This design was run with a modified .lib file in place of the original IHP SG13G2 PDK's. Gate delays, capacitances and power were changed (see the excerpt below), so these are not the results of the original IHP SG13G2. The PDK's .lef, .gds and wire RC files are unchanged.

`src/rtl/sort_engine.sv`:
```
// Odd-even transposition sorter: captures N elements on start, runs N
// compare-swap phases, then publishes the sorted array and total swap count.
//
// state | meaning
// IDLE  | waiting for start_i; outputs hold the last result
// SORT  | one compare-swap phase per clock, N phases
// DONE  | publish working array and swap count, pulse done_o next cycle

module sort_engine #(
   parameter int N       = 8,
   parameter int DATA_W  = 32,
   parameter bit SIGNED  = 1'b1,
   parameter bit DESCEND = 1'b0
) (
   input  logic                  clk_i,
   input  logic                  rstn_i,
   input  logic                  start_i,
   input  logic [N*DATA_W-1:0]   in_array_i,
   output logic                  busy_o,
   output logic                  done_o,
   output logic [N*DATA_W-1:0]   out_array_o,
   output logic [$clog2(N*N):0]  swap_cnt_o
);

   localparam int CNT_W = $clog2(N*N) + 1;
   localparam int PH_W  = $clog2(N);

   typedef enum logic [1:0] {IDLE, SORT, DONE} state_t;

   state_t            state_q, state_d;
   logic [PH_W-1:0]   phase_q;
   logic [DATA_W-1:0] work_q [N];
   logic [DATA_W-1:0] work_d [N];
   logic [CNT_W-1:0]  acc_q;
   logic [CNT_W-1:0]  phase_swaps;
   logic              done_q;
   logic              last_phase;

   // Strict compare only: equal elements never move, keeping the sort stable.
   function automatic logic out_of_order(input logic [DATA_W-1:0] a,
                                         input logic [DATA_W-1:0] b);
      logic gt;
      logic lt;
      if (SIGNED) begin
         gt = $signed(a) > $signed(b);
         lt = $signed(a) < $signed(b);
      end else begin
         gt = a > b;
         lt = a < b;
      end
      return DESCEND ? lt : gt;
   endfunction

   assign last_phase = (phase_q == PH_W'(N-1));

   always_ff @(posedge clk_i) begin
      if (!rstn_i) begin
         state_q <= IDLE;
      end else begin
         state_q <= state_d;
      end
   end

   always_comb begin
      state_d = state_q;
      case (state_q)
         IDLE:    if (start_i) state_d = SORT;
         SORT:    if (last_phase) state_d = DONE;
         DONE:    state_d = IDLE;
         default: state_d = IDLE;
      endcase
   end

   always_comb begin
      busy_o = (state_q == SORT);
      done_o = done_q;
   end

   // Even phases pair (0,1),(2,3)..; odd phases pair (1,2),(3,4)..
   always_comb begin
      work_d      = work_q;
      phase_swaps = '0;
      for (int i = 0; i < N-1; i++) begin
         if (((i % 2) == int'(phase_q[0])) && out_of_order(work_q[i], work_q[i+1])) begin
            work_d[i]   = work_q[i+1];
            work_d[i+1] = work_q[i];
            phase_swaps = phase_swaps + CNT_W'(1);
         end
      end
   end

   always_ff @(posedge clk_i) begin
      if (!rstn_i) begin
         for (int k = 0; k < N; k++) work_q[k] <= '0;
         phase_q     <= '0;
         acc_q       <= '0;
         out_array_o <= '0;
         swap_cnt_o  <= '0;
         done_q      <= 1'b0;
      end else begin
         done_q <= 1'b0;
         case (state_q)
            IDLE: begin
               if (start_i) begin
                  for (int k = 0; k < N; k++) work_q[k] <= in_array_i[k*DATA_W +: DATA_W];
                  phase_q <= '0;
                  acc_q   <= '0;
               end
            end
            SORT: begin
               work_q  <= work_d;
               phase_q <= phase_q + PH_W'(1);
               acc_q   <= acc_q + phase_swaps;
            end
            DONE: begin
               for (int k = 0; k < N; k++) out_array_o[k*DATA_W +: DATA_W] <= work_q[k];
               swap_cnt_o <= acc_q;
               done_q     <= 1'b1;
            end
            default: ;
         endcase
      end
   end

endmodule
```
`config.mk`:
```
export PLATFORM = ihp-sg13g2
export DESIGN_NAME = sort_engine
export DESIGN_NICKNAME = d
export VERILOG_FILES = /design/src/rtl/sort_engine.sv
export SDC_FILE = /design/constraint.sdc
export NUM_CORES = 2
export LEC_CHECK = 0
export BUFFER_PORTS_ARGS = -buffer_cell sg13g2_buf_2
export CELL_PAD_IN_SITES_DETAIL_PLACEMENT = 1
export CELL_PAD_IN_SITES_GLOBAL_PLACEMENT = 1
export CORE_AREA = 17 17 276 537
export DETAILED_ROUTE_END_ITERATION = 10
export DIE_AREA = 0 0 293 554
export LIB_FILES = /design/modified/sg13g2_stdcell_typ_1p20V_25C.lib
export PLACE_DENSITY_LB_ADDON = 0.08
export SLEW_MARGIN = 20
export SYNTH_ARGS = -nofsm -noshare
export SYNTH_HDL_FRONTEND = slang
export SYNTH_SLANG_ARGS = --single-unit
```
`constraint.sdc`:
```
create_clock -name clk_i -period 4.2 [get_ports clk_i]
set_input_delay 0.84 -clock clk_i [delete_from_list [all_inputs] [get_ports clk_i]]
set_output_delay 0.84 -clock clk_i [all_outputs]
set_load 0.02 [all_outputs]
```
`ihp-sg13g2_excerpts/config.mk`:
```
# From ihp-sg13g2/config.mk (excerpt)
# The design's config.mk overrides what is set with ?=.
export DONT_USE_CELLS += \
sg13g2_lgcp_1 \
sg13g2_sighold \
sg13g2_slgcp_1 \
sg13g2_dfrbp_2
export IO_PLACER_V ?= Metal2
export IO_PLACER_H ?= Metal3
export MIN_ROUTING_LAYER    ?= Metal2
export MAX_ROUTING_LAYER    ?= Metal5
```
`ihp-sg13g2_excerpts/tech.lef`:
```
# From ihp-sg13g2/lef/sg13g2_tech.lef (excerpt)
LAYER Metal1
  TYPE ROUTING ;
  DIRECTION HORIZONTAL ;
  PITCH 0.42 ;
  WIDTH 0.16 ;
END Metal1
LAYER Metal2
  TYPE ROUTING ;
  DIRECTION VERTICAL ;
  PITCH 0.48 ;
  WIDTH 0.20 ;
END Metal2
LAYER Metal3
  TYPE ROUTING ;
  DIRECTION HORIZONTAL ;
  PITCH 0.42 ;
  WIDTH 0.20 ;
END Metal3
LAYER Metal4
  TYPE ROUTING ;
  DIRECTION VERTICAL ;
  PITCH 0.48 ;
  WIDTH 0.20 ;
END Metal4
LAYER Metal5
  TYPE ROUTING ;
  DIRECTION HORIZONTAL ;
  PITCH 0.42 ;
  WIDTH 0.20 ;
END Metal5
# From ihp-sg13g2/lef/sg13g2_stdcell.lef (excerpt)
SITE CoreSite
  CLASS CORE ;
  SIZE 0.48 BY 3.78 ;
END CoreSite
```
`ihp-sg13g2_excerpts/setRC.tcl`:
```
# From ihp-sg13g2/setRC.tcl (excerpt)
# kohm/um and pF/um, for estimates until the routed wires are extracted.
set_layer_rc -layer Metal2 -resistance 2.53519E-03 -capacitance 1.69121E-04
set_layer_rc -layer Metal3 -resistance 1.54329E-03 -capacitance 1.82832E-04
set_layer_rc -layer Metal4 -resistance 6.31424E-04 -capacitance 1.66454E-04
set_layer_rc -layer Metal5 -resistance 6.84051E-04 -capacitance 8.57431E-05
set_wire_rc -signal -resistance 2.07259E-03 -capacitance 1.73072E-04
set_wire_rc -clock -resistance 2.48603E-03 -capacitance 1.44812E-04
```
`ihp-sg13g2_excerpts/modified/cells.lib`:
```
/* modified .lib (not the original values) */
/* An excerpt, not the whole library; the values are the modified ones that the flow read. Cells:
   for some kinds of gate, the type with the most instances after synthesis. Some cells of the worst
   setup path after synthesis are included. Some of that path's arcs have their delay table, with
   only the index points near the path's slews and loads. Of an arc's conditions, only those that
   set its delay on the path are kept. Further tables are examples, with their first few index
   points only. Other cells, attributes and tables are omitted. */
/* /design/modified/sg13g2_stdcell_typ_1p20V_25C.lib (modified) */
library (sg13g2_stdcell_typ_1p20V_25C) {
  delay_model : table_lookup;
  capacitive_load_unit (1,pf);
  leakage_power_unit : "1pW";
  time_unit : "1ns";
  voltage_unit : "1V";
  nom_voltage : 1.2;
  power_lut_template (POWER_7x7ds1) {
    variable_1 : input_transition_time;
    variable_2 : total_output_net_capacitance;
  }
  lu_table_template (TIMING_DELAY_7x7ds1) {
    variable_1 : input_net_transition;
    variable_2 : total_output_net_capacitance;
  }
  power_lut_template (passive_POWER_7x1ds1) {
    variable_1 : input_transition_time;
  }
  cell (sg13g2_a21oi_1) {
    area : 9.072;
    cell_leakage_power : 60.6728;
    pin (Y) {
      direction : "output";
      function : "!((A1*A2)+B1)";
      internal_power () {
        related_pin : "B1";
        rise_power (POWER_7x7ds1) {
          index_1 ("0.0186, 0.0966");
          index_2 ("0.001, 0.0234, 0.039");
          values ( \
            "0.00211659, 0.00253889, 0.00249994", \
            "0.00206049, 0.00230401, 0.00234934" \
          );
        }
      }
    }
    pin (A1) {
      direction : "input";
      capacitance : 0.00250155;
    }
    pin (A2) {
      direction : "input";
      capacitance : 0.00253108;
    }
    pin (B1) {
      direction : "input";
      capacitance : 0.00238898;
    }
  }
  cell (sg13g2_a221oi_1) {
    area : 14.5152;
    pin (Y) {
      direction : "output";
      function : "!((A1*A2)+(B1*B2)+C1)";
      timing () {
        related_pin : "A2";
        timing_sense : negative_unate;
        timing_type : combinational;
        when : "(A1 * B1 * !B2 * !C1)";
        cell_rise (TIMING_DELAY_7x7ds1) {
          index_1 ("0.0186, 0.0966");
          index_2 ("0.001, 0.0234");
          values ( \
            "0.209959, 0.563354", \
            "0.263532, 0.619151" \
          );
        }
      }
    }
    pin (A1) {
      direction : "input";
      capacitance : 0.00246224;
    }
    pin (A2) {
      direction : "input";
      capacitance : 0.00249205;
    }
    pin (B1) {
      direction : "input";
      capacitance : 0.00242736;
    }
    pin (B2) {
      direction : "input";
      capacitance : 0.00250709;
    }
    pin (C1) {
      direction : "input";
      capacitance : 0.0023704;
    }
  }
  cell (sg13g2_and2_1) {
    area : 9.072;
    cell_leakage_power : 74.3094;
    pin (X) {
      direction : "output";
      function : "(A*B)";
    }
    pin (A) {
      direction : "input";
      capacitance : 0.00277139;
    }
    pin (B) {
      direction : "input";
      capacitance : 0.00276437;
    }
  }
  cell (sg13g2_and3_2) {
    area : 12.7008;
    pin (X) {
      direction : "output";
      function : "(A*B*C)";
      timing () {
        related_pin : "C";
        timing_sense : positive_unate;
        timing_type : combinational;
        cell_fall (TIMING_DELAY_7x7ds1) {
          index_1 ("0.0186, 0.0966");
          index_2 ("0.001, 0.0468, 0.078");
          values ( \
            "0.0852476, 0.154958, 0.192324", \
            "0.127779, 0.198255, 0.235702" \
          );
        }
      }
    }
    pin (A) {
      direction : "input";
      capacitance : 0.00278436;
    }
    pin (B) {
      direction : "input";
      capacitance : 0.00275112;
    }
    pin (C) {
      direction : "input";
      capacitance : 0.00275535;
    }
  }
  cell (sg13g2_buf_1) {
    area : 7.2576;
    cell_leakage_power : 48.5395;
    pin (X) {
      direction : "output";
      function : "A";
    }
    pin (A) {
      direction : "input";
      capacitance : 0.00255763;
    }
  }
  cell (sg13g2_buf_2) {
    area : 9.072;
    pin (X) {
      direction : "output";
      function : "A";
      timing () {
        related_pin : "A";
        timing_sense : positive_unate;
        timing_type : combinational;
        cell_fall (TIMING_DELAY_7x7ds1) {
          index_1 ("0.0966, 0.174, 0.3294");
          index_2 ("0.001, 0.0468");
          values ( \
            "0.114848, 0.188976", \
            "0.142995, 0.21937", \
            "0.182704, 0.264694" \
          );
        }
      }
    }
    pin (A) {
      direction : "input";
      capacitance : 0.00295976;
    }
  }
  cell (sg13g2_dfrbpq_1) {
    area : 48.9888;
    cell_leakage_power : 367.572;
    pin (Q) {
      direction : "output";
      function : "IQ";
      timing () {
        related_pin : "CLK";
        timing_sense : non_unate;
        timing_type : rising_edge;
        cell_fall (TIMING_DELAY_7x7ds1) {
          index_1 ("0.0186, 0.0966");
          index_2 ("0.001, 0.0234");
          values ( \
            "0.163542, 0.221665", \
            "0.203408, 0.261664" \
          );
        }
      }
    }
    pin (CLK) {
      direction : "input";
      capacitance : 0.00312974;
      internal_power () {
        rise_power (passive_POWER_7x1ds1) {
          index_1 ("0.0186, 0.0966");
          values ( \
            "0.00905838, 0.00874161" \
          );
        }
      }
    }
    pin (D) {
      direction : "input";
      capacitance : 0.00160417;
    }
    pin (RESET_B) {
      direction : "input";
      capacitance : 0.00574793;
    }
    ff (IQ,IQN) {
      clear : "RESET_B'";
      clocked_on : "CLK";
      next_state : "D";
    }
  }
  cell (sg13g2_inv_1) {
    area : 5.4432;
    cell_leakage_power : 22.6812;
    pin (Y) {
      direction : "output";
      function : "!(A)";
      timing () {
        related_pin : "A";
        timing_sense : negative_unate;
        timing_type : combinational;
        cell_rise (TIMING_DELAY_7x7ds1) {
          index_1 ("0.0186, 0.0966, 0.174");
          index_2 ("0.001, 0.0234, 0.039");
          values ( \
            "0.0292019, 0.120554, 0.181955", \
            "0.0565634, 0.180878, 0.244726", \
            "0.0702322, 0.228663, 0.299957" \
          );
        }
      }
    }
    pin (A) {
      direction : "input";
      capacitance : 0.00240866;
    }
  }
  cell (sg13g2_mux2_1) {
    area : 18.144;
    cell_leakage_power : 105.926;
    pin (X) {
      direction : "output";
      function : "(!S*A0)+(S*A1)";
      timing () {
        related_pin : "S";
        timing_sense : negative_unate;
        timing_type : combinational;
        when : "(A0 * !A1)";
        cell_fall (TIMING_DELAY_7x7ds1) {
          index_1 ("0.174, 0.3294");
          index_2 ("0.001, 0.0234");
          values ( \
            "0.206795, 0.277294", \
            "0.239447, 0.310046" \
          );
        }
      }
    }
    pin (A0) {
      direction : "input";
      capacitance : 0.00266933;
    }
    pin (A1) {
      direction : "input";
      capacitance : 0.00276923;
    }
    pin (S) {
      direction : "input";
      capacitance : 0.0048483;
    }
  }
  cell (sg13g2_nand2_1) {
    area : 7.2576;
    cell_leakage_power : 39.8103;
    pin (Y) {
      direction : "output";
      function : "!(A*B)";
      internal_power () {
        related_pin : "B";
        rise_power (POWER_7x7ds1) {
          index_1 ("0.0186, 0.0966, 0.174");
          index_2 ("0.001, 0.0234");
          values ( \
            "0.00166879, 0.00179501", \
            "0.00153828, 0.00167855", \
            "0.00163781, 0.0016258" \
          );
        }
      }
    }
    pin (A) {
      direction : "input";
      capacitance : 0.00317452;
    }
    pin (B) {
      direction : "input";
      capacitance : 0.00327593;
    }
  }
  cell (sg13g2_nand3b_1) {
    area : 12.7008;
    pin (Y) {
      direction : "output";
      function : "!(!A_N*B*C)";
      timing () {
        related_pin : "A_N";
        timing_sense : positive_unate;
        timing_type : combinational;
        cell_fall (TIMING_DELAY_7x7ds1) {
          index_1 ("0.0186, 0.0966, 0.174");
          index_2 ("0.001, 0.0234");
          values ( \
            "0.0875703, 0.246166", \
            "0.123865, 0.282483", \
            "0.146202, 0.304904" \
          );
        }
      }
    }
    pin (A_N) {
      direction : "input";
      capacitance : 0.00244482;
    }
    pin (B) {
      direction : "input";
      capacitance : 0.0032704;
    }
    pin (C) {
      direction : "input";
      capacitance : 0.00328882;
    }
  }
  cell (sg13g2_nor2_1) {
    area : 7.2576;
    cell_leakage_power : 36.4863;
    pin (Y) {
      direction : "output";
      function : "!(A+B)";
      timing () {
        related_pin : "B";
        timing_sense : negative_unate;
        timing_type : combinational;
        cell_fall (TIMING_DELAY_7x7ds1) {
          index_1 ("0.174, 0.3294");
          index_2 ("0.001, 0.0234");
          values ( \
            "0.0518164, 0.146449", \
            "0.0654257, 0.195281" \
          );
        }
      }
    }
    pin (A) {
      direction : "input";
      capacitance : 0.00343597;
    }
    pin (B) {
      direction : "input";
      capacitance : 0.00329854;
    }
  }
  cell (sg13g2_o21ai_1) {
    area : 9.072;
    cell_leakage_power : 96.2464;
    pin (Y) {
      direction : "output";
      function : "!((A1+A2)*B1)";
      timing () {
        related_pin : "A1";
        timing_sense : negative_unate;
        timing_type : combinational;
        cell_fall (TIMING_DELAY_7x7ds1) {
          index_1 ("0.174, 0.3294");
          index_2 ("0.001, 0.0234, 0.039");
          values ( \
            "0.129436, 0.297069, 0.394636", \
            "0.160517, 0.366551, 0.475129" \
          );
        }
      }
    }
    pin (A1) {
      direction : "input";
      capacitance : 0.00414701;
    }
    pin (A2) {
      direction : "input";
      capacitance : 0.00410894;
    }
    pin (B1) {
      direction : "input";
      capacitance : 0.00394784;
    }
  }
  cell (sg13g2_or4_1) {
    area : 14.5152;
    cell_leakage_power : 53.3669;
    pin (X) {
      direction : "output";
      function : "(A+B+C+D)";
      timing () {
        related_pin : "A";
        timing_sense : positive_unate;
        timing_type : combinational;
        cell_rise (TIMING_DELAY_7x7ds1) {
          index_1 ("0.0186, 0.0966");
          index_2 ("0.001, 0.0234, 0.039");
          values ( \
            "0.0790335, 0.160513, 0.21221", \
            "0.129437, 0.210738, 0.262452" \
          );
        }
      }
    }
    pin (A) {
      direction : "input";
      capacitance : 0.00318306;
    }
    pin (B) {
      direction : "input";
      capacitance : 0.00307149;
    }
    pin (C) {
      direction : "input";
      capacitance : 0.0030312;
    }
    pin (D) {
      direction : "input";
      capacitance : 0.00293022;
    }
  }
  cell (sg13g2_tiehi) {
    area : 7.2576;
    cell_leakage_power : 33.6783;
    pin (L_HI) {
      direction : "output";
      function : "1";
    }
  }
  cell (sg13g2_xnor2_1) {
    area : 14.5152;
    pin (Y) {
      direction : "output";
      function : "!(A^B)";
      timing () {
        related_pin : "A";
        timing_sense : positive_unate;
        timing_type : combinational;
        when : "B";
        cell_fall (TIMING_DELAY_7x7ds1) {
          index_1 ("0.0186, 0.0966");
          index_2 ("0.001, 0.0234");
          values ( \
            "0.110349, 0.260323", \
            "0.165438, 0.315726" \
          );
        }
      }
    }
    pin (A) {
      direction : "input";
      capacitance : 0.0053407;
    }
    pin (B) {
      direction : "input";
      capacitance : 0.00483389;
    }
  }
  cell (sg13g2_xor2_1) {
    area : 14.5152;
    cell_leakage_power : 97.953;
    pin (X) {
      direction : "output";
      function : "(A^B)";
    }
    pin (A) {
      direction : "input";
      capacitance : 0.00545801;
    }
    pin (B) {
      direction : "input";
      capacitance : 0.00487883;
    }
  }
}
```
# results with the modified .lib
=== After elaboration in Yosys (flattened, before gate mapping) ===
Cells that the tools add are included.
Widths: inputs -> output; s select.

* Add/sub/neg operators: 8
* Magnitude comparators: 7
* Equal/unequal tests: 13
* Multiplexer cells: 24
* Bitwise gates (word level): 1
* Reduce and logical (&&, ||, !) cells: 19

{| class="wikitable"
|+ Operator list
! kind !! count
|-
| $pmux 256 s2 || 1
|-
| $mux 64 || 7
|-
| $mux 256 || 1
|-
| $gt 32x32->1 || 7
|-
| $mux 7 || 7
|-
| $add 7x1->7 const B || 6
|-
| $reduce_and 3->1 || 8
|-
| $ne 3x1->1 const B || 6
|-
| $pmux 7 s2 || 1
|-
| $add 7x7->7 || 1
|-
| $logic_and 1x1->1 || 7
|-
| $ne 2x1->1 const B || 3
|-
| $pmux 3 s2 || 1
|-
| $mux 2 || 2
|-
| $pmux 2 s2 || 1
|-
| $reduce_and 2->1 || 2
|-
| $add 3x1->3 const B || 1
|-
| $eq 3x3->1 const B || 1
|-
| $mux 3 || 1
|-
| $eq 2x1->1 const B || 1
|-
| $eq 2x2->1 const B || 1
|-
| $logic_not 2->1 || 1
|-
| $mux 1 || 2
|-
| $ne 2x2->1 const B || 1
|-
| other kinds (2) || 2
|}

* Register bits: 532

=== Logic depth before layout (Yosys ltp) ===
* Word-level depth: 17
* Gate-level depth with buffers: 18
* Depth with buffers taken out: 13

=== Worst setup path after synthesis ===
OpenSTA, ideal clock, no wires.

* Kind: register to register
* From: reg work_q[177] (netlist bit)
* To: reg acc_q[2]
* Setup time: 0.172 ns
* Data arrival time: 3.169 ns
* Data required time: 4.028 ns
* Slack: 0.859 ns
* Stages on the path, launching flop included: 18
* Clock period less this slack: 3.341 ns
* Path through: dfrbpq_1 -> buf_8 -> xnor2_1 -> and3_2 -> a221oi_1 -> o21ai_1 -> a221oi_1 -> a221oi_1 -> buf_2 -> nand3b_1 -> xnor2_1 -> mux2_1 -> buf_4 -> a221oi_1 -> nor2_1 -> buf_4 -> a21o_1 -> a221oi_1

* Longest elaborated chain between the ends: 15
* Elaborated cells between the ends (all ways): 17
* Classes of those cells: 6 x add/sub; 2 x order compare; 7 x mux; 2 x reduce/logical

{| class="wikitable"
|+ RTL lines
! item !! line !! source
|-
| start: declaration || 32 || <nowiki>logic [DATA_W-1:0] work_q [N];</nowiki>
|-
| start signal: assignment || 111 || <nowiki>work_q <= work_d;</nowiki>
|-
| $gt 32x32->1 || 45 || <nowiki>gt = $signed(a) > $signed(b);</nowiki>
|-
| $logic_and 1x1->1 || 84 || <nowiki>if (((i % 2) == int'(phase_q[0])) && out_of_order(work_q[i], work_q[i+1])) begin</nowiki>
|-
| $mux 7 || 84 ||
|-
| $add 7x1->7 || 87 || <nowiki>phase_swaps = phase_swaps + CNT_W'(1);</nowiki>
|-
| $mux 7 * || 84 ||
|-
| $add 7x1->7 || 87 ||
|-
| $mux 7 * || 84 ||
|-
| $add 7x1->7 || 87 ||
|-
| $mux 7 * || 84 ||
|-
| $add 7x1->7 || 87 ||
|-
| $mux 7 * || 84 ||
|-
| $add 7x1->7 || 87 ||
|-
| $mux 7 * || 84 ||
|-
| $add 7x7->7 * || 113 || <nowiki>acc_q <= acc_q + phase_swaps;</nowiki>
|-
| $pmux 7 s2 * || 102 || <nowiki>case (state_q)</nowiki>
|-
| end signal: assignment || 113 ||
|-
| end: declaration || 34 || <nowiki>logic [CNT_W-1:0] acc_q;</nowiki>
|}

Every way passes the cells marked *; elsewhere a longest branch is shown, timed or not.
A chain may end at the register's enable or synchronous reset.

=== Worst setup path after layout ===
* From: reg work_q[213] (netlist bit)
* To: reg acc_q[2]

* Longest elaborated chain between the ends: 17
* Elaborated cells between the ends (all ways): 19
* Classes of those cells: 7 x add/sub; 2 x order compare; 8 x mux; 2 x reduce/logical

{| class="wikitable"
|+ RTL lines
! item !! line
|-
| $gt 32x32->1 || 45
|-
| $logic_and 1x1->1 || 84
|-
| $mux 1 || 84
|-
| $add 7x1->7 || 87
|-
| $mux 7 * || 84
|-
| $add 7x1->7 || 87
|-
| $mux 7 * || 84
|-
| $add 7x1->7 || 87
|-
| $mux 7 * || 84
|-
| $add 7x1->7 || 87
|-
| $mux 7 * || 84
|-
| $add 7x1->7 || 87
|-
| $mux 7 * || 84
|-
| $add 7x1->7 || 87
|-
| $mux 7 * || 84
|-
| $add 7x7->7 * || 113
|-
| $pmux 7 s2 * || 102
|}

Marked as above.

=== Use of the excerpt's cells after synthesis ===
{| class="wikitable"
|+ Cells by type
! cell type !! count !! area of all instances (µm²)
|-
| nand2_1 || 683 || 4,956.9
|-
| a21oi_1 || 536 || 4,862.6
|-
| dfrbpq_1 || 532 || 26,062.0
|-
| buf_1 || 457 || 3,316.7
|-
| nor2_1 || 421 || 3,055.4
|-
| a221oi_1 || 169 || 2,453.1
|-
| o21ai_1 || 167 || 1,515.0
|-
| inv_1 || 93 || 506.2
|-
| xor2_1 || 86 || 1,248.3
|-
| mux2_1 || 74 || 1,342.7
|-
| xnor2_1 || 45 || 653.2
|-
| buf_2 || 43 || 390.1
|-
| and2_1 || 14 || 127.0
|-
| nand3b_1 || 8 || 101.6
|-
| or4_1 || 6 || 87.1
|-
| and3_2 || 1 || 12.7
|-
| tiehi || 1 || 7.3
|-
| types not in the excerpt (22) || 898 || 9,085.2
|-
| total || 4,234 || 59,783.2
|}

=== Worst setup path after synthesis, arc by arc ===
OpenSTA, ideal clock, no wires.

* Kind: register to register
* Clock arrival at the launching flip-flop: 0.0000 ns

{| class="wikitable"
|+ Arc by arc
! cell type !! arc !! edge in and out !! input transition (ns) !! load capacitance (pF) !! arc delay (ns) !! output arrival (ns)
|-
| dfrbpq_1 || CLK->Q || rise->fall || 0.0000 || 0.0095 || 0.1761 || 0.1761
|-
| buf_8 || A->X || fall->fall || 0.0412 || 0.0282 || 0.0985 || 0.2746
|-
| xnor2_1 || A->Y || fall->fall || 0.0317 || 0.0027 || 0.1309 || 0.4055
|-
| and3_2 || C->X || fall->fall || 0.0595 || 0.0057 || 0.1147 || 0.5202
|-
| a221oi_1 || A1->Y || fall->rise || 0.0283 || 0.0043 || 0.2470 || 0.7672
|-
| o21ai_1 || A1->Y || rise->fall || 0.2194 || 0.0023 || 0.1489 || 0.9162
|-
| a221oi_1 || C1->Y || fall->rise || 0.0830 || 0.0047 || 0.1986 || 1.1148
|-
| a221oi_1 || B1->Y || rise->fall || 0.2302 || 0.0029 || 0.2104 || 1.3252
|-
| buf_2 || A->X || fall->fall || 0.1682 || 0.0075 || 0.1516 || 1.4768
|-
| nand3b_1 || A_N->Y || fall->fall || 0.0364 || 0.0116 || 0.1708 || 1.6476
|-
| xnor2_1 || A->Y || fall->rise || 0.1525 || 0.0155 || 0.2911 || 1.9386
|-
| mux2_1 || S->X || rise->fall || 0.2599 || 0.0040 || 0.2343 || 2.1729
|-
| buf_4 || A->X || fall->fall || 0.0420 || 0.0137 || 0.0974 || 2.2703
|-
| a221oi_1 || A2->Y || fall->rise || 0.0312 || 0.0067 || 0.3093 || 2.5797
|-
| nor2_1 || B->Y || rise->fall || 0.2734 || 0.0040 || 0.0762 || 2.6559
|-
| buf_4 || A->X || fall->fall || 0.0583 || 0.0240 || 0.1151 || 2.7710
|-
| a21o_1 || A2->X || fall->fall || 0.0405 || 0.0024 || 0.2008 || 2.9719
|-
| a221oi_1 || B1->Y || fall->rise || 0.0496 || 0.0016 || 0.1971 || 3.1690
|}

* Data arrival time: 3.1690 ns
* Data required time: 4.0284 ns
* Slack: 0.8594 ns

# results with the modified .lib
==> impl_metrics.yaml <==
run_status:
  outcome: "finished, violations left"
  violations: "fanout limit"
placed_design:
  port-buffer-count: 523
  dp_hpwl_um: 157000
  routabilityCongestion: 0.554
  dp_cells: 5302
sta:
  maxSlewHeadroom: 0.649
  setup_tns_ns: 0
  finalCritPeriodShare: 0.962
  setup_viol: 0
  hold_viol_final: 0
  drv_slew: 0
  drv_fanout: 1
  fmax_ghz: 0.247
  fin_crit_ns: 4.04
  worst_slew_pin_slew_ns: 0.881
  fin_worst_skew_ns: 0.0193
  rsz0062_at_grt: "true"
clock_tree:
  htree_levels: 4
  cts_tree: "done"
  cts_sinks: 532
  cts_made_buffers: 84
  cts_buffer_depth: 3
  cts-root-buf: "buf_16"
  insertion_delay_ns: 0.45
  path_clk_slew_ns: 0.03
critical_path:
  reg2reg_slack_ns: 0.16
  critical_path_class: "register to register"
  critPathRequiredTime_ns: 4.45
  critPathCaptureType: "register"
  timing.critical_path.from: "work_q[213]"
  worstPathMaxFanout: 5
  cp_num_buf_inv: 4
  crit_slowest_cell: "a221oi_1"
  crit_path_start_kind: "register"
  crit_arrival_ns: 4.29
  worst_path_dominant_cell_family: "compound AO/OA/AOI/OAI gates"
  r2r-start: "work_q[213]"
  max_stage_delay_ns: 0.52
  cp_cell_sequence: "buf_1 -> inv_1 -> a221oi_1 -> o21ai_1 -> o21ai_1 -> or4_1 -> nand3b_1 -> xnor2_1 -> buf_2 -> buf_1 -> mux2_1 -> nor2_1 -> a22oi_1 -> a21o_1 -> a221oi_1"
pwr:
  internal-power_w: 0.00898
  pwr-share-clk: 0.305
  ir_drop_mv: 9.96
  power.share.switching: 0.317
  leakagePower_nw: 2080
  p_per_area_nw_per_um2: 181
  combPwrFrac: 0.206
  pwr-share-seq: 0.489
  p_sw_w: 0.00417
route:
  drt_iter0_drc: 2261
  dr.pass1.iters: 5
  vias_per_cell: 6.26
  ant_nets: 0
  dr_total_vias: 33900
  drc: 0
  drt-wirelength-per-cell_um: 35.7
  drt_wl_total_um: 194000
floorplan:
  start_util: 0.446
  coreArea_um2: 134000
  tap-cell-count: 0
  die_w_um: 293
  fp.dieH_um: 554
  rows: 137
  io_pins: 524
  die_area_um2: 162000
hold_path:
  worstHoldStart: "out_array_o[151]"
  hold_path_class: "register to register"
global_route:
  grt_pass1_vias: 34900
  grt_pass1_wl_um: 279000
  grt.overflow.total: 0
  grt_max_degree: 17
  grt.total_usage: 0.152
  antenna_found_initial: 0
layout:
  drive_above_1_share: 0.126
  diodes: 0
  final_cells: 5416
  n_fill_cell: 9518
  finalNetCount: 5663
  syn_to_final_growth_pct: 21.6
logic_synthesis:
  yosys_register_bits: 532
  synth_most_common_cell: "nand2_1"
  yosysWarnings: 1
  synth_top_area_frac: 0.436
  netlist_area_um2: 59800
  synth_ff_type: "dfrbpq_1"
  synthCells: 4234
  synth_area_leaders: "dfrbpq_1 (44%), nand2_1 (8.3%), a21oi_1 (8.1%)"
  seq_area_frac_synth: 0.436
  syn_area_per_cell_um2: 14.1
  yosys.area.top_type: "dfrbpq_1"
  yosys-top-cells-count: "nand2_1 (683), a21oi_1 (536), dfrbpq_1 (532)"
  synth_cell_types: 39
flow_run:
  maxCapViolCount: 0
[logic make-up (layout without fill, tap and decap cells)]
family | after synthesis | after routing | synth area share
compound gates | 978 | 978 | 0.168
xor+xnor | 131 | 131 | 0.0318
buf+inv | 641 | 1292 | 0.0849
flops | 532 | 532 | 0.436
mux | 74 | 74 | 0.0225
other cells | 1 | 532 | 0.000121
simple gates | 1877 | 1877 | 0.257
[sequential cells by signal (all words and copies together) (netlist names)]
signal       count
phase_q          3
state_q          2
work_q         256
done_o           1
out_array_o    256
swap_cnt_o       7
acc_q            7
[what timing repair did]
item / in CTS / in global routing
gates cloned: 0 / 0
resized for setup: 1 / 17
pin swaps: 4 / 19
setup buffers: 4 / 13
setup endpoints to repair: 3 / 36
hold buffers: 0 / 0
[cells in the final DEF (no fill, tap or decap), types with 2 or more instances in the layout]
cell,Yosys,final
nand3b_1,8,8
nand4_1,49,49
nand2b_1,190,190
nand2_1,683,683
mux2_1,74,74
inv_2,1,5
buf_16,1,97
o21ai_1,167,167
or3_1,4,4
a22oi_1,82,82
inv_1,93,89
and2_1,14,14
nor2_1,421,421
xor2_1,86,86
nor2b_1,191,191
buf_8,16,8
nor4_1,47,45
nor3_1,191,191
a221oi_1,169,169
xnor2_1,45,45
buf_1,457,533
nand3_1,52,52
dfrbpq_2,0,5
nor4_2,1,3
a21oi_1,536,536
a21o_1,23,22
and4_1,8,8
tiehi,1,532
or2_1,2,2
buf_2,43,555
and3_1,6,6
or4_1,6,5
dfrbpq_1,532,527
buf_4,29,4
[worst min-delay path: cells and delay by family, from the launching register on]
family,cells,cell delay [ns]
simple gates,1,0.04
compound gates,1,0.09
flops,1,0.19
[per-stage QoR]
step | worst slack [ns] | area [um^2] | util | total power, W | hold slack, ns
floorplan | 0.859 | 63600 | - | 0.00808 | 0.305
CTS | 0.0584 | 72500 | 0.541 | 0.0130 | 0.370
detailed placement | -0.0735 | 68100 | 0.508 | 0.00906 | 0.361
global route | -0.0678 | 72700 | 0.542 | 0.0136 | 0.382
finish | 0.158 | 72700 | 0.542 | 0.0132 | 0.367
global placement | 0.181 | 68100 | 0.508 | 0.00896 | 0.352
[final timing paths]
kind	to	depth (start not counted)
min reg2reg	out_array_o[151]	2
min	out_array_o[151]	2
max	acc_q[2]	15
max reg2reg	acc_q[2]	15
[power groups by stage]
stage	Sequential (W)	Combinational, W	Clock, W
global placement	0.00647	0.00249	0
detailed placement	0.00648	0.00258	0
CTS	0.00642	0.00261	0.00401
floorplan	0.00605	0.00203	0
global route	0.00647	0.00297	0.00420
finish	0.00643	0.00270	0.00402
[cell type report]
type                            count  area (um^2)  area share
Tie cell                          532         3860      0.0531
Sequential cell                   532        26100       0.359
Timing Repair Buffer             1099         9130       0.126
Clock buffer                       98         4420      0.0609
Multi-Input combinational cell   3060        28700       0.394
Inverter                           95          532     0.00731
[layer usage]
layer   up-vias  track usage  wire length (um)
Metal2    16200        0.354             92600
Metal4       25      0.00807              9970
Metal1    16600            -                 -
Metal3     1126        0.255             90600
Metal5        -     0.000362               336
Power figures use the tool's default switching activity.
